`config.mk`:
```
export PLATFORM = asap7
export DESIGN_NAME = ms_arbiter_flat
export DESIGN_NICKNAME = d
export VERILOG_FILES = /design/src/rtl/ms_arbiter_if.sv /design/src/rtl/ms_arbiter.sv /design/src/flat_wrapper.sv
export SDC_FILE = /design/constraint.sdc
export NUM_CORES = 1
export LEC_CHECK = 0
export BUFFER_PORTS_ARGS = -buffer_cell BUFx4_ASAP7_75t_R
export CORE_MARGIN = 3
export CORE_UTILIZATION = 55
export CORNER = BC
export CTS_CLUSTER_SIZE = 14
export DETAILED_ROUTE_END_ITERATION = 16
export GPL_TIMING_DRIVEN = 0
export PLACE_DENSITY = 0.87
export SLEW_MARGIN = 20
export SYNTH_ARGS = -nofsm -noshare
export SYNTH_HDL_FRONTEND = slang
export SYNTH_SLANG_ARGS = --single-unit
export TNS_END_PERCENT = 100
```
`constraint.sdc`:
```
# times in ps, capacitances in fF
create_clock -name i_clk -period 290 [get_ports i_clk]
set_input_delay 0 -clock i_clk [delete_from_list [all_inputs] [get_ports i_clk]]
set_output_delay 0 -clock i_clk [all_outputs]
set_load 3 [all_outputs]
```
`src/rtl/ms_arbiter_if.sv`:
```
// Requester bus and multiplier handshake shared between ms_arbiter and its neighbours.
// Signal names keep their i_/o_ direction as seen from the arbiter.
interface ms_arbiter_if #(
    parameter int DW   = 8,
    parameter int NREQ = 4
);
    logic [NREQ-1:0]    i_req;
    logic [NREQ*DW-1:0] i_mltnd;
    logic [NREQ*DW-1:0] i_mlter;
    logic [NREQ-1:0]    o_gnt;
    logic [NREQ-1:0]    o_done;
    logic [2*DW-1:0]    o_product;
    logic               o_err;
    logic               o_busy;
    logic               o_ms_start;
    logic [DW-1:0]      o_ms_mltnd;
    logic [DW-1:0]      o_ms_mlter;
    logic [2*DW-1:0]    i_ms_product;
    logic               i_ms_ready;

    modport slave (
        input  i_req, i_mltnd, i_mlter, i_ms_product, i_ms_ready,
        output o_gnt, o_done, o_product, o_err, o_busy, o_ms_start, o_ms_mltnd, o_ms_mlter
    );

    modport master (
        output i_req, i_mltnd, i_mlter, i_ms_product, i_ms_ready,
        input  o_gnt, o_done, o_product, o_err, o_busy, o_ms_start, o_ms_mltnd, o_ms_mlter
    );
endinterface

```
`src/rtl/ms_arbiter.sv`:
```
// Round-robin sharing of one sequential multiplier among NREQ requesters.
// Latches the winner's operands, pulses start, returns the product or a timeout error.
module ms_arbiter #(
    parameter int DW      = 8,
    parameter int NREQ    = 4,
    parameter int TIMEOUT = 64
) (
    input  logic        i_clk,
    input  logic        i_rst,
    ms_arbiter_if.slave bus
);
    localparam int PW = (NREQ > 1) ? $clog2(NREQ) : 1;
    localparam int CW = $clog2(TIMEOUT);

    // IDLE arbitrate | START pulse ms_start | WAIT await ready or timeout | DONE report
    typedef enum logic [1:0] {S_IDLE, S_START, S_WAIT, S_DONE} state_t;

    state_t          state_q, state_d;
    logic [PW-1:0]   ptr_q, ptr_d;
    logic [PW-1:0]   sel_q, sel_d;
    logic [CW-1:0]   cnt_q, cnt_d;
    logic [NREQ-1:0] gnt_q, gnt_d;
    logic [NREQ-1:0] done_q, done_d;
    logic            err_q, err_d;
    logic            busy_q, busy_d;
    logic            start_q, start_d;
    logic [2*DW-1:0] prod_q, prod_d;
    logic [DW-1:0]   mltnd_q, mltnd_d;
    logic [DW-1:0]   mlter_q, mlter_d;

    logic [NREQ-1:0] rot;
    logic            found;
    logic [PW-1:0]   pick;
    logic [DW-1:0]   a_sel, b_sel;

    // Rotate so bit 0 is the requester at the pointer; first set bit wins.
    always_comb begin
        rot   = NREQ'({bus.i_req, bus.i_req} >> ptr_q);
        found = 1'b0;
        pick  = '0;
        for (int i = 0; i < NREQ; i++) begin
            if (!found && rot[i]) begin
                found = 1'b1;
                pick  = PW'((int'(ptr_q) + i) % NREQ);
            end
        end
        a_sel = '0;
        b_sel = '0;
        for (int i = 0; i < NREQ; i++) begin
            if (pick == PW'(i)) begin
                a_sel = bus.i_mltnd[i*DW +: DW];
                b_sel = bus.i_mlter[i*DW +: DW];
            end
        end
    end

    always_comb begin
        state_d = state_q;
        ptr_d   = ptr_q;
        sel_d   = sel_q;
        cnt_d   = cnt_q;
        gnt_d   = gnt_q;
        done_d  = '0;
        err_d   = 1'b0;
        start_d = 1'b0;
        prod_d  = prod_q;
        mltnd_d = mltnd_q;
        mlter_d = mlter_q;
        unique case (state_q)
            S_IDLE: begin
                if (found) begin
                    state_d     = S_START;
                    sel_d       = pick;
                    gnt_d       = '0;
                    gnt_d[pick] = 1'b1;
                    mltnd_d     = a_sel;
                    mlter_d     = b_sel;
                    start_d     = 1'b1;
                end
            end
            S_START: begin
                cnt_d   = '0;
                state_d = S_WAIT;
            end
            S_WAIT: begin
                cnt_d = cnt_q + 1'b1;
                // The first WAIT cycle may still see ready from the previous operation.
                if (cnt_q != '0 && bus.i_ms_ready) begin
                    prod_d  = bus.i_ms_product;
                    done_d  = gnt_q;
                    state_d = S_DONE;
                end else if (cnt_q == CW'(TIMEOUT - 1)) begin
                    prod_d  = '0;
                    err_d   = 1'b1;
                    done_d  = gnt_q;
                    state_d = S_DONE;
                end
            end
            S_DONE: begin
                gnt_d   = '0;
                ptr_d   = (sel_q == PW'(NREQ - 1)) ? '0 : sel_q + 1'b1;
                state_d = S_IDLE;
            end
            default: state_d = S_IDLE;
        endcase
        busy_d = (state_d != S_IDLE);
    end

    always_ff @(posedge i_clk or negedge i_rst) begin
        if (!i_rst) begin
            state_q <= S_IDLE;
            ptr_q   <= '0;
            sel_q   <= '0;
            cnt_q   <= '0;
            gnt_q   <= '0;
            done_q  <= '0;
            err_q   <= 1'b0;
            busy_q  <= 1'b0;
            start_q <= 1'b0;
            prod_q  <= '0;
            mltnd_q <= '0;
            mlter_q <= '0;
        end else begin
            state_q <= state_d;
            ptr_q   <= ptr_d;
            sel_q   <= sel_d;
            cnt_q   <= cnt_d;
            gnt_q   <= gnt_d;
            done_q  <= done_d;
            err_q   <= err_d;
            busy_q  <= busy_d;
            start_q <= start_d;
            prod_q  <= prod_d;
            mltnd_q <= mltnd_d;
            mlter_q <= mlter_d;
        end
    end

    assign bus.o_gnt      = gnt_q;
    assign bus.o_done     = done_q;
    assign bus.o_err      = err_q;
    assign bus.o_busy     = busy_q;
    assign bus.o_ms_start = start_q;
    assign bus.o_product  = prod_q;
    assign bus.o_ms_mltnd = mltnd_q;
    assign bus.o_ms_mlter = mlter_q;

endmodule
```
`src/flat_wrapper.sv`:
```
// flat-port wrapper written by rule: the top's interface ports become plain ports
module ms_arbiter_flat 
#(
    parameter int DW      = 8,
    parameter int NREQ    = 4,
    parameter int TIMEOUT = 64
)
  (i_clk, i_rst, bus_i_req, bus_i_mltnd, bus_i_mlter, bus_i_ms_product, bus_i_ms_ready, bus_o_gnt, bus_o_done, bus_o_product, bus_o_err, bus_o_busy, bus_o_ms_start, bus_o_ms_mltnd, bus_o_ms_mlter);
  ms_arbiter_if #(.DW(DW), .NREQ(NREQ)) bus_i ();
  input  logic i_clk;
  input  logic i_rst;
  input wire logic [$bits(bus_i.i_req)-1:0] bus_i_req;
  input wire logic [$bits(bus_i.i_mltnd)-1:0] bus_i_mltnd;
  input wire logic [$bits(bus_i.i_mlter)-1:0] bus_i_mlter;
  input wire logic [$bits(bus_i.i_ms_product)-1:0] bus_i_ms_product;
  input wire logic [$bits(bus_i.i_ms_ready)-1:0] bus_i_ms_ready;
  output wire logic [$bits(bus_i.o_gnt)-1:0] bus_o_gnt;
  output wire logic [$bits(bus_i.o_done)-1:0] bus_o_done;
  output wire logic [$bits(bus_i.o_product)-1:0] bus_o_product;
  output wire logic [$bits(bus_i.o_err)-1:0] bus_o_err;
  output wire logic [$bits(bus_i.o_busy)-1:0] bus_o_busy;
  output wire logic [$bits(bus_i.o_ms_start)-1:0] bus_o_ms_start;
  output wire logic [$bits(bus_i.o_ms_mltnd)-1:0] bus_o_ms_mltnd;
  output wire logic [$bits(bus_i.o_ms_mlter)-1:0] bus_o_ms_mlter;
  assign bus_i.i_req = bus_i_req;
  assign bus_i.i_mltnd = bus_i_mltnd;
  assign bus_i.i_mlter = bus_i_mlter;
  assign bus_i.i_ms_product = bus_i_ms_product;
  assign bus_i.i_ms_ready = bus_i_ms_ready;
  assign bus_o_gnt = bus_i.o_gnt;
  assign bus_o_done = bus_i.o_done;
  assign bus_o_product = bus_i.o_product;
  assign bus_o_err = bus_i.o_err;
  assign bus_o_busy = bus_i.o_busy;
  assign bus_o_ms_start = bus_i.o_ms_start;
  assign bus_o_ms_mltnd = bus_i.o_ms_mltnd;
  assign bus_o_ms_mlter = bus_i.o_ms_mlter;
  ms_arbiter #(.DW(DW), .NREQ(NREQ), .TIMEOUT(TIMEOUT)) u_core (.i_clk(i_clk), .i_rst(i_rst), .bus(bus_i));
endmodule
```
======== Word-level counts from Yosys, hierarchy flattened ========
Cells that the tools add are included.
operators by class
  add/subtract/negate cells ............... 5
  order comparisons ....................... 2
  equality and inequality tests ........... 9
  shift operators ......................... 1
  mux-type cells .......................... 36
  reduce and logical (&&, ||, !) cells .... 18
operators by type and width
  kind                                                                number
  two-way mux 8 bit                                                   8
  two-way mux 16 bit                                                  2
  two-way mux 2 bit                                                   8
  two-way mux 4 bit                                                   4
  one-hot mux 6 bit (2 select lines)                                  1
  == test 2 bit (second input constant)                               5
  two-way mux 1 bit                                                   10
  one-hot mux 2 bit (4 select lines)                                  1
  one-hot mux 4 bit (2 select lines)                                  1
  nonzero test 2 bit                                                  4
  >> shifter 8 x 2 -> 4 bit                                           1
  adder 6 x 1 -> 6 bit (second input constant)                        1
  == test 6 bit (second input constant)                               1
  AND reduction 2 bit                                                 3
  nonzero test 6 bit                                                  1
  logical AND 1 bit                                                   5
  adder 2 x 1 -> 2 bit (second input constant)                        2
  adder 2 bit (second input constant)                                 2
  == test 2 x 1 -> 1 bit (second input constant)                      2
  zero test 2 bit                                                     2
  zero test 1 bit                                                     3
  < comparator 2 x 3 -> 1 bit (second input constant)                 1
  demux 1 bit (select 2 bit)                                          1
  greater-or-equal comparator 2 x 1 -> 1 bit (second input constant)  1
  != test 2 x 1 -> 1 bit (second input constant)                      1
storage, ports and cells
  register bits after elaboration ......... 55
  input bits .............................. 87
  word-level logic and storage cells ...... 83

======== Longest topological paths before layout ========
Gate-level depths: netlist of run 1.
  depth after elaboration ................. 17
  gate-level depth with buffers ........... 7
  gate-level depth less buffers ........... 5

======== Least setup slack after synthesis of run 1 ========
No wires, ideal clock.
  path type ............................... register to register
  start point ............................. reg u_core.ptr_q[1]
  end point ............................... reg u_core.mlter_q[2] (netlist: u_core.bus.o_ms_mlter[2])
  data arrival time ....................... 168.1 ps
  path slack .............................. 107.2 ps
  stages on the path, launching flop included .. 8
  period minus slack after synthesis ...... 182.8 ps
  cell sequence ........................... DFFASRHQNx1 -> BUFx6f -> INVx2 -> NAND2x1 -> BUFx3 -> OA211x2 -> OA21x2 -> OA22x2
on the way
  cells in the longest elaborated chain, start to end .. 16
  elaborated cells between the ends (all ways) .. 27
  those cells by class .................... add/sub (3); eq/ne (3); shift (1); mux (12); reduce/logical (8)
ends and longest elaborated chain
  element                          line               RTL
  from (decl)                      ms_arbiter.sv:19   logic [PW-1:0] ptr_q, ptr_d;
  from (signal assigned)           ms_arbiter.sv:125  ptr_q <= ptr_d;
  >> shifter 8 x 2 -> 4 bit        ms_arbiter.sv:38   rot = NREQ'({bus.i_req, bus.i_req} >> ptr_q);
  two-way mux 1 bit                ms_arbiter.sv:42   if (!found && rot[i]) begin
  zero test 1 bit                  ms_arbiter.sv:42
  logical AND 1 bit                ms_arbiter.sv:42
  two-way mux 1 bit                ms_arbiter.sv:42
  zero test 1 bit                  ms_arbiter.sv:42
  logical AND 1 bit                ms_arbiter.sv:42
  two-way mux 1 bit                ms_arbiter.sv:42
  zero test 1 bit                  ms_arbiter.sv:42
  logical AND 1 bit                ms_arbiter.sv:42
  two-way mux 2 bit                ms_arbiter.sv:42
  zero test 2 bit                  ms_arbiter.sv:50   if (pick == PW'(i)) begin
  two-way mux 8 bit (4 in series)  ms_arbiter.sv:50
  to (signal assigned)             ms_arbiter.sv:135  mlter_q <= mlter_d;
  to (decl)                        ms_arbiter.sv:29   logic [DW-1:0] mlter_q, mlter_d;
Parallel ways exist; a longest one is shown, timed or not.
A chain may end at the register's enable or synchronous reset.

======== Worst setup path in the final report of run 1 ========
  start point ............................. reg u_core.ptr_q[1]
  end point ............................... reg u_core.mlter_q[6] (netlist: u_core.bus.o_ms_mlter[6])
Same word-level chain as after synthesis.

==> results of run 1 <==
what timing repair did:
action,in CTS,in global routing
gates resized for setup,0,0
hold buffers,101,11
endpoints found under the hold margin,89,11
cell usage after synthesis:
cell type	count	area (µm²)
AND2x2	2	0.175
OR3x1	5	0.437
OR2x2	5	0.437
TIEHIx1	1	0.0437
AOI221x1	2	0.408
BUFx3	3	0.262
AOI21x1	1	0.117
AOI211x1	1	0.175
INVx1	57	2.49
OA22x2	16	2.33
INVx2	3	0.175
AND3x1	5	0.437
AO22x1	17	2.23
XOR2x2	2	0.321
AND4x1	1	0.102
OAI21x1	9	1.05
OR4x1	4	0.408
AO221x1	16	2.33
OA211x2	37	4.32
AO221x2	1	0.160
OA21x2	24	2.45
NOR2x1	7	0.612
NAND2x2	1	0.146
AO21x1	13	1.14
BUFx6f	4	0.583
AO32x1	3	0.350
NAND2x1	7	0.612
BUFx2	15	1.09
OR5x1	2	0.233
DFFASRHQNx1	55	20.8
power breakdown:
| part | internal [mW] | leakage (nW) | switching (mW) | total (mW) |
|---|---|---|---|---|
| Clock | 0.0350 | 0.480 | 0.107 | 0.142 |
| Combinational | 0.652 | 29.6 | 0.588 | 1.24 |
| Sequential | 0.446 | 6.26 | 0.0678 | 0.514 |
final timing paths:
kind,from,end,slack (ps),depth (start not counted)
worst max-delay path,u_core.ptr_q[1]$_DFFE_PN0P_,u_core.bus.o_ms_mlter[6]$_DFFE_PN0P_,55,9
worst min-delay path,bus_i_ms_product[7],u_core.bus.o_product[7]$_DFFE_PN0P_,0.7,5
worst max register to register,u_core.ptr_q[1]$_DFFE_PN0P_,u_core.bus.o_ms_mlter[6]$_DFFE_PN0P_,55,9
worst min register to register,u_core.bus.o_gnt[1]$_DFFE_PN0P_,u_core.bus.o_done[1]$_DFF_PN0_,35,1
max in group asynchronous,i_rst,u_core.bus.o_ms_mltnd[1]$_DFFE_PN0P_,236,3
min in group asynchronous,i_rst,u_core.bus.o_ms_mltnd[7]$_DFFE_PN0P_,4,3
stage by stage:
step                      power, mW  instances
after floorplan                1.26        373
after global placement         1.57        567
after detailed placement       1.59        567
after CTS                      1.84        676
after global routing           1.94        687
final                          1.90        687
area by class of cell:
cell class                      instances  area share, %
Buffer                                 22           2.66
Clock buffer                            5          0.500
Clock inverter                          3          0.740
Inverter                               60           3.66
Multi-Input combinational cell        181           28.8
Sequential cell                        55           28.6
Tap cell                               66           2.64
Tie cell                               55           3.30
Timing Repair Buffer                  240           29.1
registers in the layout, indices dropped and copies added (netlist names):
register / flops
u_core.bus.o_gnt: 4
u_core.state_q: 2
u_core.sel_q: 2
u_core.bus.o_busy: 1
u_core.cnt_q: 6
u_core.ptr_q: 2
u_core.bus.o_ms_mlter: 8
u_core.bus.o_ms_start: 1
u_core.bus.o_done: 4
u_core.bus.o_ms_mltnd: 8
u_core.bus.o_product: 16
u_core.bus.o_err: 1
placed cells by master, fill, tap and decap left out, types with 4 or more instances in the layout:
cell           n
OA21x2        24
OR3x1          5
NOR2x1         7
OR4x1          4
OAI21x1        9
AND3x1         5
TIEHIx1       55
NAND2x1        7
AO221x1       16
BUFx2        132
AO21x1        13
INVx1         57
OA211x2       37
AO22x1        17
BUFx6f         4
OR2x2          5
BUFx4        128
OA22x2        16
DFFASRHQNx1   55
critical path, delay by kind of cell, from the launching register on:
kind | cells | cell delay (ps)
DFF | 1 | 56
AOI/OAI and AO/OA | 4 | 77
buffers and inverters | 5 | 86
kinds of logic after synthesis:
| logic type | after synthesis | share of synthesized area [%] |
|---|---|---|
| buffers and inverters | 82 | 9.91 |
| AND/OR/NAND/NOR | 39 | 7.75 |
| other | 1 | 0.0941 |
| AO/OA/AOI/OAI | 140 | 36.7 |
| flip-flops | 55 | 44.9 |
| XOR/XNOR | 2 | 0.690 |
routing by layer:
metal  routed length, µm  up-vias  track usage [%]
M2                   456     2544             15.4
M1                     -     1701                -
M6                     0        0                0
M7                     0        -                0
M4                   278      123             3.29
M3                   926      576             18.3
M5                   211        2             6.37
==> impl_metrics.csv, run 1 <==
group,metric,value,unit
timing,relSlewSlack,38.9,%
synthesis,netlist_instances,319,
hold_path,hold_path.class,"input pin to flop",
floorplanning,die_y,15.2,µm
global_route,grt_max_degree,56,
worst_setup_path,crit_slowest_cell,"DFFASRHQNx1",
worst_setup_path,crit_chain,"BUFx6f, INVx2, AO21x1, AOI221x1, BUFx2, AO221x1, BUFx2, OA22x2, BUFx2",
global_route,grt_pass1_wl,2.56,mm
floorplanning,ioPinCount,130,
worst_setup_path,cp-start-kind,"flop",
timing,timing.setup.tns,0,ps
timing,min_period_over_period,81.0,%
global_route,gr-total-overflow,0,
floorplanning,dieWidth,15.2,µm
power,power_density,26000,nW/µm²
clocking,cts_max_path_buffers,2,
placement,hpwl,1.21,mm
power,irDropWorstVdd,8.41,mV
clocking,clk_pin_slew,44,ps
timing,hold_viol,0,
synthesis,syn_area,46.5,µm²
floorplanning,die-area,231,µm²
flow_run,cap_violations,0,
global_route,grt_usage,8.87,%
routing,avgRoutedWirePerCell,2.73,µm
clocking,cts_root_buffer,"BUFx2",
placement,gp_congestion,0.544,
timing,worst_slew_pin_slew,195,ps
finish,drive_above_1_share,58.1,%
clocking,cts_tree,"done",
global_route,grt_pass1_vias,4508,
timing,period_needed,235,ps
finish,design_area,72.9,µm²
power,p_leak,36.3,nW
synthesis,synth-seq-area-share,44.9,%
finish,multi_input_area,21.0,µm²
worst_setup_path,crit_path_end_kind,"flop",
floorplanning,initial_core_util,57.2,%
routing,drt-total-wl,1.87,mm
worst_setup_path,slowest_delay,56,ps
timing,finClkSkew,6.81,ps
routing,drt_iter0_markers,152,
finish,synthToLayoutAreaGrowth,56.8,%
synthesis,yosysUniqueCellTypes,30,
finish,fillers,251,
finish,utilization,89.7,%
clocking,clk_latency,48,ps
routing,drtPass1Iterations,4,
synthesis,yosysWarnings,1,
worst_setup_path,cp_data_required_time,326,ps
routing,vias,4946,
clocking,cts_made_buffers,5,
timing,report.final.setup_viol,0,
placement,placed_area,63.8,µm²
status,status,"finished clean",
timing,rsz0062_at_grt,"no",
worst_setup_path,cp_data_arrival_time,271,ps
placement,place.port_buffers,128,
finish,finalNetCount,707,
timing,worst_hold_slack,0.735,ps
routing,drc,0,
clocking,htreeDepth,2,
clocking,numClockSinks,55,
worst_setup_path,path_max_fanout,10,
synthesis,avgSynthCellArea,0.146,µm²
worst_setup_path,path_class,"flop to flop",
timing,finalMaxSlewViolations,0,
clocking,cts_setup_buffers,0,
routing,antenna_left,0,
finish,seqCellArea,20.8,µm²
worst_setup_path,cpMostUsedCell,"BUFx2",
placement,place_ws,93.0,ps
floorplanning,fp-row-count,33,
synthesis,ys_ff_latch,55,
finish,antenna_cells,0,
routing,viasPerCell,7.20,
timing,setup_ws,55.2,ps
timing,max_freq,4.26,GHz
floorplanning,core,81.3,µm²
(Power assumes the default switching activity.)
==> run 2, diff against run 1 <==
CORE_UTILIZATION = 51   (was 55)
PLACE_DENSITY = 0.82   (was 0.87)
clock period = 230 ps   (was 290 ps; I/O delays follow)
==> run 2 against run 1 <==
Net effect:
- clock power grew 21%
- fmax rose by 6.8%
- total power up 22%
- critical path depth is 1 lower
- sequential power increased by 24%
- hold slack improved by 0.28 ps
- critical endpoint is now u_core.bus.o_ms_mlter[1]$_DFFE_PN0P_
==> impl_metrics.csv, run 2 (same netlist as run 1, synthesis figures left out) <==
group,metric,value,unit
finish,design_area,72.1,µm²
floorplanning,die_y,15.5,µm
worst_setup_path,crit_chain,"BUFx6f, INVx2, AO21x1, AOI221x1, BUFx2, AO221x1, BUFx2, OA22x2",
placement,hpwl,1.15,mm
floorplanning,dieWidth,15.5,µm
floorplanning,core,87.2,µm²
clocking,cts_tree,"done",
timing,worst_hold_slack,1.02,ps
routing,viasPerCell,6.64,
clocking,cts_made_buffers,5,
timing,relSlewSlack,40.3,%
worst_setup_path,cp_data_arrival_time,251,ps
routing,antenna_left,0,
routing,drt-total-wl,1.54,mm
flow_run,cap_violations,0,
worst_setup_path,rrSetupSlack,10,ps
global_route,grt_pass1_wl,2.32,mm
global_route,grt_max_degree,56,
timing,timing.setup.tns,0,ps
worst_setup_path,crit_path_end_kind,"flop",
worst_setup_path,path_class,"flop to flop",
placement,placed_area,63.9,µm²
finish,finalNetCount,696,
floorplanning,initial_core_util,53.3,%
worst_setup_path,path_max_fanout,10,
worst_setup_path,path_delay_family,"compound AO/OA/AOI/OAI gates",
timing,hold_viol,0,
finish,largest_reg_flops,16,
worst_setup_path,cp_data_required_time,261,ps
clocking,cts-resized-gates,0,
routing,drc,0,
clocking,cts_root_buffer,"BUFx2",
clocking,clk_latency,47,ps
hold_path,holdPathStages,4,
worst_setup_path,r2r_end,"u_core.bus.o_ms_mlter[1]$_DFFE_PN0P_",
worst_setup_path,cp-start-kind,"flop",
worst_setup_path,path_buf_inv,4,
routing,avgRoutedWirePerCell,2.27,µm
timing,period_needed,220,ps
worst_setup_path,slowest_delay,56,ps
routing,vias,4500,
global_route,grt_pass1_vias,4340,
global_route,gr-total-overflow,0,
timing,max_freq,4.55,GHz
clocking,numClockSinks,55,
worst_setup_path,cp.depth,8,
clocking,clk_pin_slew,42,ps
routing,drtPass1Iterations,4,
placement,place.port_buffers,128,
timing,worst_slew_pin_slew,191,ps
hold_path,hold_path.class,"input pin to flop",
finish,final_common_cell,"BUFx4",
clocking,htreeDepth,2,
clocking,cts_setup_buffers,0,
finish,antenna_cells,0,
worst_setup_path,worstReg2RegStart,"u_core.ptr_q[1]$_DFFE_PN0P_",
floorplanning,die-area,242,µm²
floorplanning,ioPinCount,130,
finish,drive_above_1_share,57.4,%
power,power_density,32100,nW/µm²
floorplanning,fp-row-count,34,
routing,drt_iter0_markers,115,
worst_setup_path,crit_slowest_cell,"DFFASRHQNx1",
worst_setup_path,r2r_cells,8,
finish,utilization,82.7,%
timing,min_period_over_period,95.6,%
placement,gp_congestion,0.528,
clocking,cts_max_path_buffers,2,
timing,finalMaxSlewViolations,0,
power,p_leak,35.8,nW
timing,report.final.setup_viol,0,
global_route,grt_usage,7.44,%
power,irDropWorstVdd,9.84,mV
finish,layout_common_cells,"BUFx4, BUFx2, INVx1",
hold_path,min_from,"bus_i_mlter[14]",
timing,finClkSkew,6.74,ps
timing,rsz0062_at_grt,"no",
status,status,"finished clean",
worst_setup_path,cpMostUsedCell,"BUFx2",
finish,synthToLayoutAreaGrowth,55.2,%
hold_path,min_to,"u_core.bus.o_ms_mlter[6]$_DFFE_PN0P_",
## run 2: cell count changes in the layout (fill, tap and decap cells not counted)
| cell | previous run | this run |
|---|---|---|
| INVx3 | 0 | 1 |
| BUFx2 | 132 | 121 |
| INVx4 | 1 | 0 |
## run 2: worst max-delay path by stage
stage,from,endpoint,slack (ps)
after floorplan,u_core.ptr_q[1]$_DFFE_PN0P_,u_core.bus.o_ms_mlter[2]$_DFFE_PN0P_,47
after global placement,u_core.ptr_q[1]$_DFFE_PN0P_,u_core.bus.o_ms_mltnd[0]$_DFFE_PN0P_,35
after detailed placement,u_core.ptr_q[1]$_DFFE_PN0P_,u_core.bus.o_ms_mlter[5]$_DFFE_PN0P_,35
after CTS,u_core.ptr_q[1]$_DFFE_PN0P_,u_core.bus.o_ms_mlter[1]$_DFFE_PN0P_,14
after global routing,u_core.ptr_q[1]$_DFFE_PN0P_,u_core.bus.o_ms_mlter[1]$_DFFE_PN0P_,5
final,u_core.ptr_q[1]$_DFFE_PN0P_,u_core.bus.o_ms_mlter[1]$_DFFE_PN0P_,10
## run 2: final cells by class
type / count / area [µm²]
Timing Repair Buffer: 229 / 20.4
Tie cell: 55 / 2.41
Inverter: 60 / 2.67
Clock buffer: 5 / 0.365
Clock inverter: 3 / 0.525
Multi-Input combinational cell: 181 / 21.0
Tap cell: 68 / 1.98
Fill cell: 394 / 15.1
Buffer: 22 / 1.94
Sequential cell: 55 / 20.8
## run 2: stage by stage
| step | instances | total power [mW] | worst slack, ps |
|---|---|---|---|
| final | 678 | 2.32 | 10.1 |
| after global routing | 678 | 2.40 | 4.63 |
| after CTS | 673 | 2.31 | 14.2 |
| after detailed placement | 569 | 1.99 | 35.0 |
| after global placement | 569 | 1.98 | 35.0 |
| after floorplan | 373 | 1.59 | 47.2 |
## run 2: timing repair
| action | in CTS | in global routing |
|---|---|---|
| endpoints found under the setup margin | 0 | 0 |
| hold buffers | 96 | 5 |
| endpoints found under the hold margin | 92 | 5 |
## run 2: metal layers
metal	vias to the layer above	track usage, %	wire (µm)
M5	2	5.93	211
M2	2341	13.1	428
M7	-	0	0
M3	363	14.4	705
M1	1679	-	-
M4	115	3.22	197
M6	0	0	0
## run 2: where the power goes
group          total, mW  internal [mW]  switching (mW)  leakage [nW]
clock              0.172         0.0433           0.128         0.464
sequential         0.639          0.563          0.0760          6.26
combinational       1.51          0.815           0.693          29.1
total               2.32           1.42           0.897          35.8
## run 2: worst reg2reg max path, stage by stage (launching register included)
cell and delay (ps):
DFFASRHQNx1 56, BUFx6f 21, INVx2 13, AO21x1 20, AOI221x1 16, BUFx2 26
AO221x1 25, BUFx2 14, OA22x2 16
==> run 3, diff against run 2 <==
ABC_AREA = 1   (was default)
CORE_UTILIZATION = 53   (was 51)
CTS_CLUSTER_SIZE = 10   (was 14)
==> run 3 against run 2 <==
Net effect:
- the flow now finishes with violations (negative setup slack)
- synthesized cell count up 27%
- non-clock buffer count is 103 higher
- register-to-register slack worse by 58 ps
- critical endpoint is now u_core.bus.o_ms_mltnd[0]$_DFFE_PN0P_
==> impl_metrics.csv, run 3 <==
group,metric,value,unit
status,status,"finished with violations",
status,failed_checks,"negative setup slack",
hold_path,holdPathStages,6,
global_route,grt_max_degree,56,
worst_setup_path,r2r_end,"u_core.bus.o_ms_mltnd[0]$_DFFE_PN0P_",
timing,relSlewSlack,40.4,%
global_route,grt_usage,8.64,%
synthesis,avgSynthCellArea,0.133,µm²
worst_setup_path,cp-start-kind,"flop",
clocking,cts_tree,"done",
worst_setup_path,worstReg2RegStart,"u_core.ptr_q[0]$_DFFE_PN0P_",
timing,worst_hold_slack,1.95,ps
routing,avgRoutedWirePerCell,2.59,µm
synthesis,synth_top_area_cell,"DFFASRHQNx1",
finish,finalNetCount,889,
synthesis,synthArstFlopShare,100,%
clocking,cts_max_path_buffers,2,
synthesis,yosysTopAreaCellShare,38.7,%
synthesis,synthMostInstantiatedCell,"INVx1",
global_route,grt_pass1_vias,5159,
worst_setup_path,cp_data_required_time,260,ps
finish,final_common_cell,"BUFx2",
timing,setup_ws,-48.1,ps
worst_setup_path,crit_path_end_kind,"flop",
global_route,grt_pass1_wl,2.86,mm
finish,antenna_cells,0,
synthesis,synth_comb_area_leader,"simple AND/OR/NAND/NOR gates",
placement,place.port_buffers,129,
worst_setup_path,r2r_cells,15,
clocking,htreeDepth,2,
floorplanning,die_y,16.1,µm
worst_setup_path,path_class,"flop to flop",
synthesis,synth-seq-area-share,38.7,%
timing,max_freq,3.60,GHz
synthesis,ys_ff_latch,55,
synthesis,netlist_instances,406,
routing,vias,5769,
synthesis,yosys.area_share.simple,33.7,%
clocking,cts_made_buffers,5,
timing,finalMaxSlewViolations,0,
finish,layout_common_cells,"BUFx2, BUFx4, INVx1",
timing,timing.setup.tns,-829,ps
floorplanning,core,97.6,µm²
floorplanning,initial_core_util,55.2,%
synthesis,yosysWarnings,1,
power,irDropWorstVdd,14.4,mV
synthesis,synth_flop_cell,"DFFASRHQNx1",
hold_path,hold_path.class,"input pin to flop",
clocking,clk_pin_slew,35,ps
power,fin_total_pwr,3.85,mW
routing,m4_length,373,µm
worst_setup_path,rrSetupSlack,-48,ps
finish,synthToLayoutAreaGrowth,66.1,%
timing,report.final.setup_viol,23,
timing,min_period_over_period,121,%
routing,drt-m2-wl,637,µm
floorplanning,die-area,259,µm²
worst_setup_path,path_max_fanout,8,
routing,route.m3.wl,1.09,mm
synthesis,ys_top_cells_by_count,"INVx1, NOR2x1, DFFASRHQNx1",
clocking,clk_latency,44,ps
finish,design_area,89.5,µm²
synthesis,synth_area_leaders,"DFFASRHQNx1, NOR2x1, NAND3x1",
floorplanning,ioPinCount,130,
routing,antenna_left,0,
finish,utilization,91.7,%
timing,hold_viol,0,
synthesis,synth-compound-area-share,16.9,%
worst_setup_path,cp_data_arrival_time,308,ps
routing,drt-total-wl,2.26,mm
timing,rsz0062_at_grt,"yes",
global_route,gr-total-overflow,0,
hold_path,min_from,"bus_i_mlter[23]",
clocking,numClockSinks,55,
routing,drt_iter0_markers,149,
synthesis,synthAdderAreaFrac,0,%
timing,period_needed,278,ps
placement,placed_area,72.0,µm²
timing,worst_slew_pin_slew,191,ps
finish,fillers,278,
synthesis,synthXorXnorAreaFrac,1.19,%
floorplanning,dieWidth,16.1,µm
power,power_density,43000,nW/µm²
synthesis,syn_area,53.9,µm²
floorplanning,fp-row-count,36,
hold_path,min_to,"u_core.bus.o_ms_mlter[7]$_DFFE_PN0P_",
flow_run,cap_violations,0,
routing,drtPass1Iterations,6,
timing,finClkSkew,4.94,ps
finish,largest_reg_flops,16,
placement,gp_congestion,0.555,
routing,drc,0,
clocking,cts_root_buffer,"BUFx2",
routing,viasPerCell,6.60,
finish,drive_above_1_share,49.4,%
power,p_leak,48.9,nW
placement,hpwl,1.23,mm
synthesis,yosysUniqueCellTypes,25,
-- run 3: changes by cell type after synthesis, moves of 6 or more --
cell,before,now
OA211x2,37,0
NOR2x1,7,69
OA22x2,16,0
OA21x2,24,4
NOR3x1,0,6
NAND3x1,0,31
AOI21x1,1,31
NAND2x1,7,38
AO221x1,16,0
INVx1,57,70
AND3x1,5,18
-- run 3: area by class of cell --
class	count	area, µm²	area share [%]
timing repair buffer	336	29.3	32.8
multi-input combinational	257	28.7	32.1
sequential	55	20.8	23.3
inverter	74	3.38	3.78
tie	55	2.41	2.69
buffer	18	2.22	2.48
tap	72	2.10	2.35
clock buffer	5	0.365	0.407
clock inverter	2	0.160	0.179
-- run 3: timing repair --
| action | CTS | global route |
|---|---|---|
| hold buffers | 139 | 29 |
| pin swaps | 14 | 23 |
| hold endpoints to repair | 88 | 16 |
| setup endpoints to repair | 23 | 28 |
| gates cloned | 6 | 1 |
| resized for setup | 27 | 12 |
| setup buffers | 19 | 13 |
-- run 3: cells by family after synthesis --
kind of cell              Yosys count
DFF                                55
xor gates and xnor gates            4
buffers and inverters              93
AOI/OAI and AO/OA                  79
other                               1
and+or+nand+nor                   174
-- run 3: worst max path at each step --
stage | startpoint | to | slack [ps]
floorplan | u_core.ptr_q[0]$_DFFE_PN0P_ | u_core.bus.o_ms_mltnd[5]$_DFFE_PN0P_ | -16
global placement | u_core.ptr_q[0]$_DFFE_PN0P_ | u_core.bus.o_ms_mlter[5]$_DFFE_PN0P_ | -35
detailed placement | u_core.ptr_q[0]$_DFFE_PN0P_ | u_core.bus.o_ms_mlter[2]$_DFFE_PN0P_ | -38
CTS | u_core.ptr_q[0]$_DFFE_PN0P_ | u_core.bus.o_ms_mltnd[0]$_DFFE_PN0P_ | -32
global route | u_core.ptr_q[0]$_DFFE_PN0P_ | u_core.bus.o_ms_mlter[4]$_DFFE_PN0P_ | -52
finish | u_core.ptr_q[0]$_DFFE_PN0P_ | u_core.bus.o_ms_mltnd[0]$_DFFE_PN0P_ | -48
-- run 3: metrics by stage --
step / setup slack [ps] / instances
floorplan: -16.4 / 460
global placement: -35.1 / 661
detailed placement: -37.7 / 661
CTS: -32.3 / 832
global route: -51.8 / 874
finish: -48.1 / 874
-- run 3: power breakdown --
group | internal (mW) | switching [mW]
sequential | 0.566 | 0.0730
combinational | 1.33 | 1.73
clock | 0.0357 | 0.114
total | 1.93 | 1.92
-- run 3: critical path, stage by stage, from the launching register on --
cell	delay (ps)
DFFASRHQNx1	48
BUFx6f	20
BUFx12f	16
NAND2x2	9
NAND2x1	8
NAND2x1	17
BUFx3	17
NOR2x1	8
NAND2x1	11
OAI21x1	14
NOR2x2	22
BUFx6f	21
NAND3x1	10
NAND2x1	14
NOR2x1	12
AOI21x1	10
-- run 3: routing by layer --
| metal | vias to the layer above | share of wire [%] | GRT usage [%] |
|---|---|---|---|
| M1 | 2024 | - | - |
| M4 | 125 | 16 | 4.56 |
| M6 | 2 | 0 | 0 |
| M2 | 2950 | 28 | 16.0 |
| M3 | 666 | 48 | 18.1 |
| M7 | - | 0 | 0 |
| M5 | 2 | 7.0 | 3.31 |
